`config.mk`:
```
export PLATFORM = asap7
export DESIGN_NAME = pixel_write_arbiter
export DESIGN_NICKNAME = d
export VERILOG_FILES = /design/src/rtl/drawing_pkg.sv /design/src/rtl/pixel_arb_prio.sv /design/src/rtl/pixel_write_arbiter.sv
export SDC_FILE = /design/constraint.sdc
export NUM_CORES = 1
export LEC_CHECK = 0
export ABC_AREA = 1
export BUFFER_PORTS_ARGS = -buffer_cell BUFx2_ASAP7_75t_R
export CORE_MARGIN = 0.75
export CORE_UTILIZATION = 44
export CORNER = TC
export CTS_CLUSTER_DIAMETER = 50
export DETAILED_ROUTE_END_ITERATION = 10
export PLACE_DENSITY = 0.79
export SLEW_MARGIN = 0
export SYNTH_ARGS = -nofsm -noshare
export SYNTH_HDL_FRONTEND = slang
export SYNTH_SLANG_ARGS = --single-unit
```
`constraint.sdc`:
```
# times in ps, capacitances in fF
create_clock -name clk -period 260 [get_ports clk]
set_input_delay 39 -clock clk [delete_from_list [all_inputs] [get_ports clk]]
set_output_delay 39 -clock clk [all_outputs]
set_load 2 [all_outputs]
```
`src/rtl/drawing_pkg.sv`:
```
// Shared drawing constants, owner encoding and pixel beat type for the
// drawing pipeline feeding vga_adapter.
package drawing_pkg;

    localparam int unsigned X_BITS     = 9;
    localparam int unsigned Y_BITS     = 8;
    localparam int unsigned COLOR_BITS = 9;
    localparam int unsigned SCR_W      = 320;
    localparam int unsigned SCR_H      = 240;

    typedef enum logic [1:0] {
        OWN_NONE = 2'd0,
        OWN_CLR  = 2'd1,
        OWN_BRS  = 2'd2,
        OWN_CUR  = 2'd3
    } owner_e;

    localparam logic [COLOR_BITS-1:0] DRAW_COLOR   = 9'h1FF;
    localparam logic [COLOR_BITS-1:0] ERASE_COLOR  = 9'h000;
    localparam logic [COLOR_BITS-1:0] CURSOR_COLOR = 9'h1C0;

    typedef struct packed {
        logic [X_BITS-1:0]     x;
        logic [Y_BITS-1:0]     y;
        logic [COLOR_BITS-1:0] color;
        logic                  last;
    } pixel_beat_t;

endpackage

```
`src/rtl/pixel_arb_prio.sv`:
```
// Fixed-priority 3-way grant (clr > brs > cur) with lock override.
// Grant bit order: [0] clr, [1] brs, [2] cur.
module pixel_arb_prio (
    input  logic       rst_i,
    input  logic [2:0] valid_i,
    input  logic [1:0] owner_i,
    output logic [2:0] grant_o
);
    import drawing_pkg::*;

    always_comb begin
        grant_o = '0;
        if (!rst_i) begin
            // A lock holder keeps ready even while its valid is low
            unique case (owner_e'(owner_i))
                OWN_NONE: begin
                    if (valid_i[0])      grant_o = 3'b001;
                    else if (valid_i[1]) grant_o = 3'b010;
                    else if (valid_i[2]) grant_o = 3'b100;
                end
                OWN_CLR: grant_o = 3'b001;
                OWN_BRS: grant_o = 3'b010;
                OWN_CUR: grant_o = 3'b100;
                default: grant_o = '0;
            endcase
        end
    end

endmodule

```
`src/rtl/pixel_write_arbiter.sv`:
```
// Burst-granular arbiter sharing the vga_adapter pixel-write port.
// Optional out-of-bounds dropping is enabled by PIXEL_ARB_BOUNDS_CHECK_EN.
module pixel_write_arbiter #(
    parameter int unsigned X_BITS     = drawing_pkg::X_BITS,
    parameter int unsigned Y_BITS     = drawing_pkg::Y_BITS,
    parameter int unsigned COLOR_BITS = drawing_pkg::COLOR_BITS,
    parameter int unsigned SCR_W      = drawing_pkg::SCR_W,
    parameter int unsigned SCR_H      = drawing_pkg::SCR_H
) (
    input  logic                  clk,
    input  logic                  rst,
    input  logic                  clr_valid,
    input  logic                  clr_last,
    input  logic [X_BITS-1:0]     clr_x,
    input  logic [Y_BITS-1:0]     clr_y,
    input  logic [COLOR_BITS-1:0] clr_color,
    output logic                  clr_ready,
    input  logic                  brs_valid,
    input  logic                  brs_last,
    input  logic [X_BITS-1:0]     brs_x,
    input  logic [Y_BITS-1:0]     brs_y,
    input  logic [COLOR_BITS-1:0] brs_color,
    output logic                  brs_ready,
    input  logic                  cur_valid,
    input  logic                  cur_last,
    input  logic [X_BITS-1:0]     cur_x,
    input  logic [Y_BITS-1:0]     cur_y,
    input  logic [COLOR_BITS-1:0] cur_color,
    output logic                  cur_ready,
    output logic [X_BITS-1:0]     vga_x,
    output logic [Y_BITS-1:0]     vga_y,
    output logic [COLOR_BITS-1:0] vga_color,
    output logic                  vga_write,
    output logic [1:0]            owner,
    output logic                  busy,
    output logic [15:0]           drop_cnt
);
    import drawing_pkg::*;

    owner_e                owner_q, owner_d;
    logic [2:0]            valid, grant, acc;
    logic                  accept;
    logic [X_BITS-1:0]     sel_x;
    logic [Y_BITS-1:0]     sel_y;
    logic [COLOR_BITS-1:0] sel_color;
    logic                  sel_last;
    owner_e                sel_own;
    logic                  in_bounds;

    logic [X_BITS-1:0]     x_q;
    logic [Y_BITS-1:0]     y_q;
    logic [COLOR_BITS-1:0] color_q;
    logic                  write_q;

    assign valid = {cur_valid, brs_valid, clr_valid};

    pixel_arb_prio u_prio (
        .rst_i   (rst),
        .valid_i (valid),
        .owner_i (owner_q),
        .grant_o (grant)
    );

    assign clr_ready = grant[0];
    assign brs_ready = grant[1];
    assign cur_ready = grant[2];
    assign acc       = grant & valid;
    assign accept    = |acc;

    always_comb begin
        sel_x     = clr_x;
        sel_y     = clr_y;
        sel_color = clr_color;
        sel_last  = clr_last;
        sel_own   = OWN_CLR;
        if (acc[1]) begin
            sel_x     = brs_x;
            sel_y     = brs_y;
            sel_color = brs_color;
            sel_last  = brs_last;
            sel_own   = OWN_BRS;
        end else if (acc[2]) begin
            sel_x     = cur_x;
            sel_y     = cur_y;
            sel_color = cur_color;
            sel_last  = cur_last;
            sel_own   = OWN_CUR;
        end
    end

    always_comb begin
        owner_d = owner_q;
        if (accept) begin
            owner_d = sel_last ? OWN_NONE : sel_own;
        end
    end

    always_ff @(posedge clk) begin
        if (rst) owner_q <= OWN_NONE;
        else     owner_q <= owner_d;
    end

`ifdef PIXEL_ARB_BOUNDS_CHECK_EN
    assign in_bounds = ({1'b0, sel_x} < SCR_W[X_BITS:0]) &&
                       ({1'b0, sel_y} < SCR_H[Y_BITS:0]);

    logic [15:0] drop_q;

    always_ff @(posedge clk) begin
        if (rst) begin
            drop_q <= '0;
        end else if (accept && !in_bounds && (drop_q != '1)) begin
            drop_q <= drop_q + 16'd1;
        end
    end

    assign drop_cnt = drop_q;
`else
    assign in_bounds = 1'b1;
    assign drop_cnt  = '0;
`endif

    always_ff @(posedge clk) begin
        if (rst) begin
            x_q     <= '0;
            y_q     <= '0;
            color_q <= '0;
            write_q <= 1'b0;
        end else begin
            write_q <= accept && in_bounds;
            if (accept) begin
                x_q     <= sel_x;
                y_q     <= sel_y;
                color_q <= sel_color;
            end
        end
    end

    assign vga_x     = x_q;
    assign vga_y     = y_q;
    assign vga_color = color_q;
    assign vga_write = write_q;
    assign owner     = owner_q;
    assign busy      = (owner_q != OWN_NONE) || write_q;

endmodule

```
==> results of run 1 <==
-- registers in the layout, summed over array words and instances, names as in the netlist --
name	cells
owner	2
vga_color	9
vga_write	1
vga_x	9
vga_y	8
-- layout make-up --
class / instances / share of cell area
Inverter: 36 / 0.0350
Sequential cell: 29 / 0.176
Tap cell: 64 / 0.0389
Timing Repair Buffer: 162 / 0.287
Tie cell: 16 / 0.0146
Clock buffer: 7 / 0.0116
Multi-Input combinational cell: 182 / 0.437
-- worst min-delay path by stage --
stage,from,end
after floorplan,brs_x[0],vga_x[0]
after global placement,brs_color[7],vga_color[7]
after detailed placement,brs_color[7],vga_color[7]
after CTS,brs_color[6],vga_color[6]
after global routing,brs_y[2],vga_y[2]
final,brs_color[5],vga_color[5]
-- report_power, final --
group / switching [W] / internal (W) / total [W]
sequential: 0.00000398 / 0.000148 / 0.000152
clock: 0.0000450 / 0.0000303 / 0.0000754
combinational: 0.0000901 / 0.0000761 / 0.000166
-- cells in the mapped netlist --
master | count | area share
TIELOx1 | 1 | 0.0013
OA211x2 | 1 | 0.0033
BUFx3 | 4 | 0.010
OR3x1 | 1 | 0.0025
AOI21x1 | 27 | 0.090
INVx3 | 1 | 0.0021
NOR2x1 | 4 | 0.010
OAI22x1 | 1 | 0.0042
BUFx12f | 2 | 0.015
NAND2x2 | 2 | 0.0083
NAND3x2 | 1 | 0.0083
NOR2x2 | 1 | 0.0042
AOI22x1 | 25 | 0.10
AND2x2 | 28 | 0.070
DFFHQNx1 | 29 | 0.24
INVx2 | 1 | 0.0017
AND4x1 | 25 | 0.073
INVx1 | 33 | 0.041
NAND2x1 | 6 | 0.015
OA21x2 | 3 | 0.0088
BUFx4f | 1 | 0.0033
BUFx6f | 6 | 0.025
AND3x1 | 1 | 0.0025
OAI21x1 | 55 | 0.18
BUFx2 | 31 | 0.065
OR4x1 | 1 | 0.0029
INVx4 | 1 | 0.0025
-- logic make-up (layout without fill, tap and decap cells) --
group,count (synthesis),count (layout)
other,1,16
AOI/OAI and AO/OA,112,112
DFF,29,29
and+or+nand+nor,70,70
buffers and inverters,80,205
-- stage by stage --
stage / hold WS, ps / TNS [ps]
2_1_floorplan: 47.0 / -275
3_3_place_gp: 65.6 / 0
5_1_grt: 6.61 / -409
6_report: 7.60 / -101
3_5_place_dp: 66.0 / 0
4_1_cts: 7.12 / -20.8
-- worst max-delay path: stages, from the launching register on --
cell,delay [ps]
DFFHQNx1,63
BUFx3,24
INVx3,9
NAND2x2,10
OAI21x1,17
BUFx6f,22
AND2x4,18
BUFx6f,17
-- what timing repair did --
item                       in CTS  in global routing
gates cloned                    2                  1
setup endpoints to repair       2                 31
pin swaps                       3                 11
gates resized for setup        16                  6
setup buffers                   6                 13
-- per-layer routing --
layer  GRT usage  vias up  part of all wire
M1             -     1250                 -
M2         0.198     1639              0.35
M3         0.201      230              0.49
M4        0.0392       80              0.11
M5        0.0370        0             0.059
M6             0        0                 0
M7             0        -                 0
==> impl_metrics.ini, run 1 <==
[run_status]
status = finished with violations
violations = negative setup slack

[synthesis]
synthCells = 292
synth_compound_area_frac = 0.394
synthSimpleGateAreaFrac = 0.197
synth_comb_area_leader = compound AO/OA/AOI/OAI gates
synth-seq-cells = 29
ys_warn_count = 1
synth_area_um2 = 34.9
syn_avg_cell_area_um2 = 0.120
synthXorXnorAreaFrac = 0
seq_area_frac_synth = 0.242
yosysUniqueCellTypes = 27
synthAdderAreaFrac = 0

[layout]
area_growth_syn_to_layout_pct = 37.3
stdcell_count = 496
seq_area_um2 = 8.46
finish.net_count = 518
num_antenna_cells = 0
fin_util = 0.627
layout-drive-gt1-share = 0.488
final_common_cell = BUFx2
multi_input_area_um2 = 21.0
most-common-layout-cells = 124 x BUFx2, 55 x OAI21x1, 32 x INVx1, 29 x DFFHQNx1, 27 x AOI21x1
num-fill-cells = 430
fin_area_um2 = 48.0

[detailed_routing]
vias = 3199
firstDrtPassIters = 2
m4_wirelength_um = 94
routed_wl_um = 878
wl_per_cell_um = 1.77
drtAntennaViolNets = 0
m2Wirelength_um = 304
wl_m3_um = 426
drc = 0
drt-initial-drc-count = 18
viasPerCell = 6.45

[timing]
slew_headroom = 0.785
rsz0062_at_grt = yes
setup_viol = 28
period_share = 1.03
max_freq_mhz = 3720
hold_viol = 0
final.min_clock_period_ps = 269
finalClockSkew_ps = 3.82
slew_violations = 0
worst_pin_slew_ps = 68.9
fin_ws_ps = -8.59

[floorplan]
start_util = 0.457
fp.dieH_um = 10.4
die-width_um = 10.4
rows = 32
io_pins = 135
core_um2 = 76.5
dieArea_um2 = 108

[worst_setup_path]
crit_end = cur_ready
r2r-end = vga_x[5]
crit_required_ps = 221
cp-startpoint = owner[1]
regToRegStartpoint = owner[0]
reg2reg_depth = 9
cp.arrival_ps = 230
reg2reg_slack_ps = -7
criticalPathCategory = flop to output port
cp-start-kind = flop
end_kind = output port
crit_fanout = 3

[place]
dp_slack_ps = 0.265
dp.cells = 468
portBuffers = 118
post-dp-hpwl_um = 658
dpl-instance-area_um2 = 44.8
place_congestion = 0.540

[clock_tree]
cts.sinks = 29
clk_latency_ps = 50
cts_tree = built
cts_root_buf = BUFx2
cts_buffer_depth = 2
cts_hold_buf = 0
cts_max_level = 2
cts_buffers = 5
clk_pin_slew_ps = 29

[power_and_ir_drop]
total_power_w = 0.000394
p_per_area_nw_per_um2 = 8220
vdd_ir_drop_max_uv = 2090
leakage_nw = 44.7

[global_routing]
grt_pass1_wl_um = 1400
overflow = 0
grt_pass1_vias = 3300
grt_max_degree = 50
track_usage = 0.0978

[flow_run]
maxCapViolCount = 0

[min_path]
hold_path_class = input port to flop
holdPathStages = 3
Note: power is estimated with default switching activity, not from simulation.
==> run 2, diff against run 1 <==
CORE_UTILIZATION = 48   (was 44)
PLACE_DENSITY = 0.82   (was 0.79)
clock period = 261 ps   (was 260 ps; I/O delays follow)
==> run 2 against run 1 <==
  * The flow still finishes with violations (negative setup slack)
  * Highest routed layer unchanged
  * First-iteration DRC count rose to 4.2 times the previous value
  * Total power fell by 2.5%
  * Critical path type is now flop to flop
  * Largest cell class unchanged
  * Count of clock-buffer cells in the layout did not move
  * Sequential share of layout area rose by 0.72 points
==> impl_metrics.ini, run 2 (same netlist as run 1, synthesis figures left out) <==
[global_routing]
track_usage = 0.104
grt_pass1_wl_um = 1360
overflow = 0
grt_pass1_vias = 3150
grt_max_degree = 30

[flow_run]
maxCapViolCount = 0

[clock_tree]
cts_buffer_depth = 2
cts_root_buf = BUFx2
cts_buffers = 5
clk_pin_slew_ps = 28
cts_max_level = 2
cts_tree = built
clk_latency_ps = 49
cts.sinks = 29

[layout]
most-common-layout-cells = 123 x BUFx2, 55 x OAI21x1, 32 x INVx1, 29 x DFFHQNx1, 27 x AOI21x1
finish.net_count = 498
final_common_cell = BUFx2
layout-drive-gt1-share = 0.461
num_antenna_cells = 0
fin_area_um2 = 46.1
area_growth_syn_to_layout_pct = 31.9

[power_and_ir_drop]
p_per_area_nw_per_um2 = 8340
leakage_nw = 41.1
swShare = 0.352
clockPowerShare = 0.192
power.internal_w = 0.000249
combPwrFrac = 0.412
p_switching_w = 0.000135
seqPwrFrac = 0.396
vdd_ir_drop_max_uv = 2090

[timing]
setup_viol = 18
final.min_clock_period_ps = 264
hold_viol = 0
finalClockSkew_ps = 3.49
fin_ws_ps = -2.51
worst_pin_slew_ps = 124
slew_headroom = 0.614
max_freq_mhz = 3790
rsz0062_at_grt = yes
slew_violations = 0
hold_slack_ps = 9.27
period_share = 1.01

[worst_setup_path]
max_stage_delay_ps = 71
cp-start-kind = flop
criticalPathCategory = flop to flop
critPathBufInv = 3
reg2reg_depth = 9
end_kind = flop
crit_fanout = 24
crit_slowest_cell = DFFHQNx1
cp.arrival_ps = 300
cp_cell_sequence = INVx3 -> NAND2x2 -> OAI21x1 -> BUFx6f -> NAND3x2 -> BUFx12f -> AND2x2 -> OAI21x1 -> AOI21x1
path_delay_family = flip-flops
path_common_cell = OAI21x1
path_depth = 9
crit_required_ps = 297

[floorplan]
dieArea_um2 = 101
rows = 31
die-width_um = 10.0
fp.dieH_um = 10.0
core_um2 = 71.0
io_pins = 135
start_util = 0.492

[place]
portBuffers = 118
place_congestion = 0.555
dpl-instance-area_um2 = 44.1
post-dp-hpwl_um = 647

[detailed_routing]
drtAntennaViolNets = 0
m4_wirelength_um = 107
firstDrtPassIters = 4
m2Wirelength_um = 273
routed_wl_um = 840
drc = 0
viasPerCell = 6.56
drt-initial-drc-count = 75
wl_m3_um = 395
vias = 3110
wl_per_cell_um = 1.77

[run_status]
status = finished with violations
violations = negative setup slack

[min_path]
holdPathStages = 3
hold_path_class = input port to flop
==> run 2: changes by cell type in the layout (fill, tap and decap cells not counted) <==
cell,previous run,this run
NAND2x2,4,3
AND2x2,25,21
BUFx4f,2,3
BUFx2,124,123
NAND2x1,4,5
BUFx12f,1,2
AND2x4,3,7
BUFx3,24,11
BUFx6f,17,9
==> run 2: per-stage QoR <==
| step | instances | setup TNS [ps] | utilization | setup slack (ps) | power [W] |
|---|---|---|---|---|---|
| after floorplan | 307 | -254 | - | -12.6 | 0.000269 |
| after global placement | 462 | 0 | 0.622 | 5.06 | 0.000309 |
| after detailed placement | 462 | -0.979 | 0.622 | -0.773 | 0.000310 |
| after CTS | 474 | 0 | 0.641 | 0.257 | 0.000383 |
| after global routing | 474 | -240 | 0.649 | -11.7 | 0.000398 |
| final | 474 | -20.0 | 0.649 | -2.51 | 0.000384 |
==> run 2: routing by layer <==
layer  GRT usage  part of all wire
M4        0.0384              0.13
M3         0.208              0.47
M2         0.217              0.33
M5        0.0431             0.075
M6             0                 0
M7             0                 0
==> run 2: power by group through the flow <==
stage	Clock [W]	Sequential, W	Combinational [W]
3_5_place_dp	0	0.000158	0.000153
3_3_place_gp	0	0.000157	0.000152
5_1_grt	0.0000792	0.000153	0.000166
2_1_floorplan	0	0.000157	0.000111
4_1_cts	0.0000747	0.000152	0.000156
6_report	0.0000738	0.000152	0.000158
==> run 2: worst paths after layout <==
path	from	endpoint	slack, ps
max	owner[1]	vga_color[7]	-3
min	brs_color[2]	vga_color[2]	9
max reg2reg	owner[1]	vga_color[7]	-3
min reg2reg	vga_y[7]	vga_y[7]	67
==> run 2: layout make-up <==
cell class              instances  area, um^2
flip-flops and latches         29        8.46
fillers                       388        24.9
well taps                      62        1.81
repair buffers                142        11.8
inverters                      36        1.68
clock buffers                   7       0.554
multi-input cells             182        21.1
tie cells                      16       0.700
==> run 2: worst min-delay path, cell delays in order <==
cell,delay (ps)
BUFx2,16
AOI22x1,11
AOI21x1,10
==> run 2: timing repair <==
| item | in CTS | in global routing |
|---|---|---|
| setup buffers | 4 | 0 |
| setup endpoints to repair | 2 | 28 |
| gates resized for setup | 10 | 12 |
| pin swaps | 1 | 6 |
| hold buffers | 0 | 0 |
| cloned | 1 | 0 |
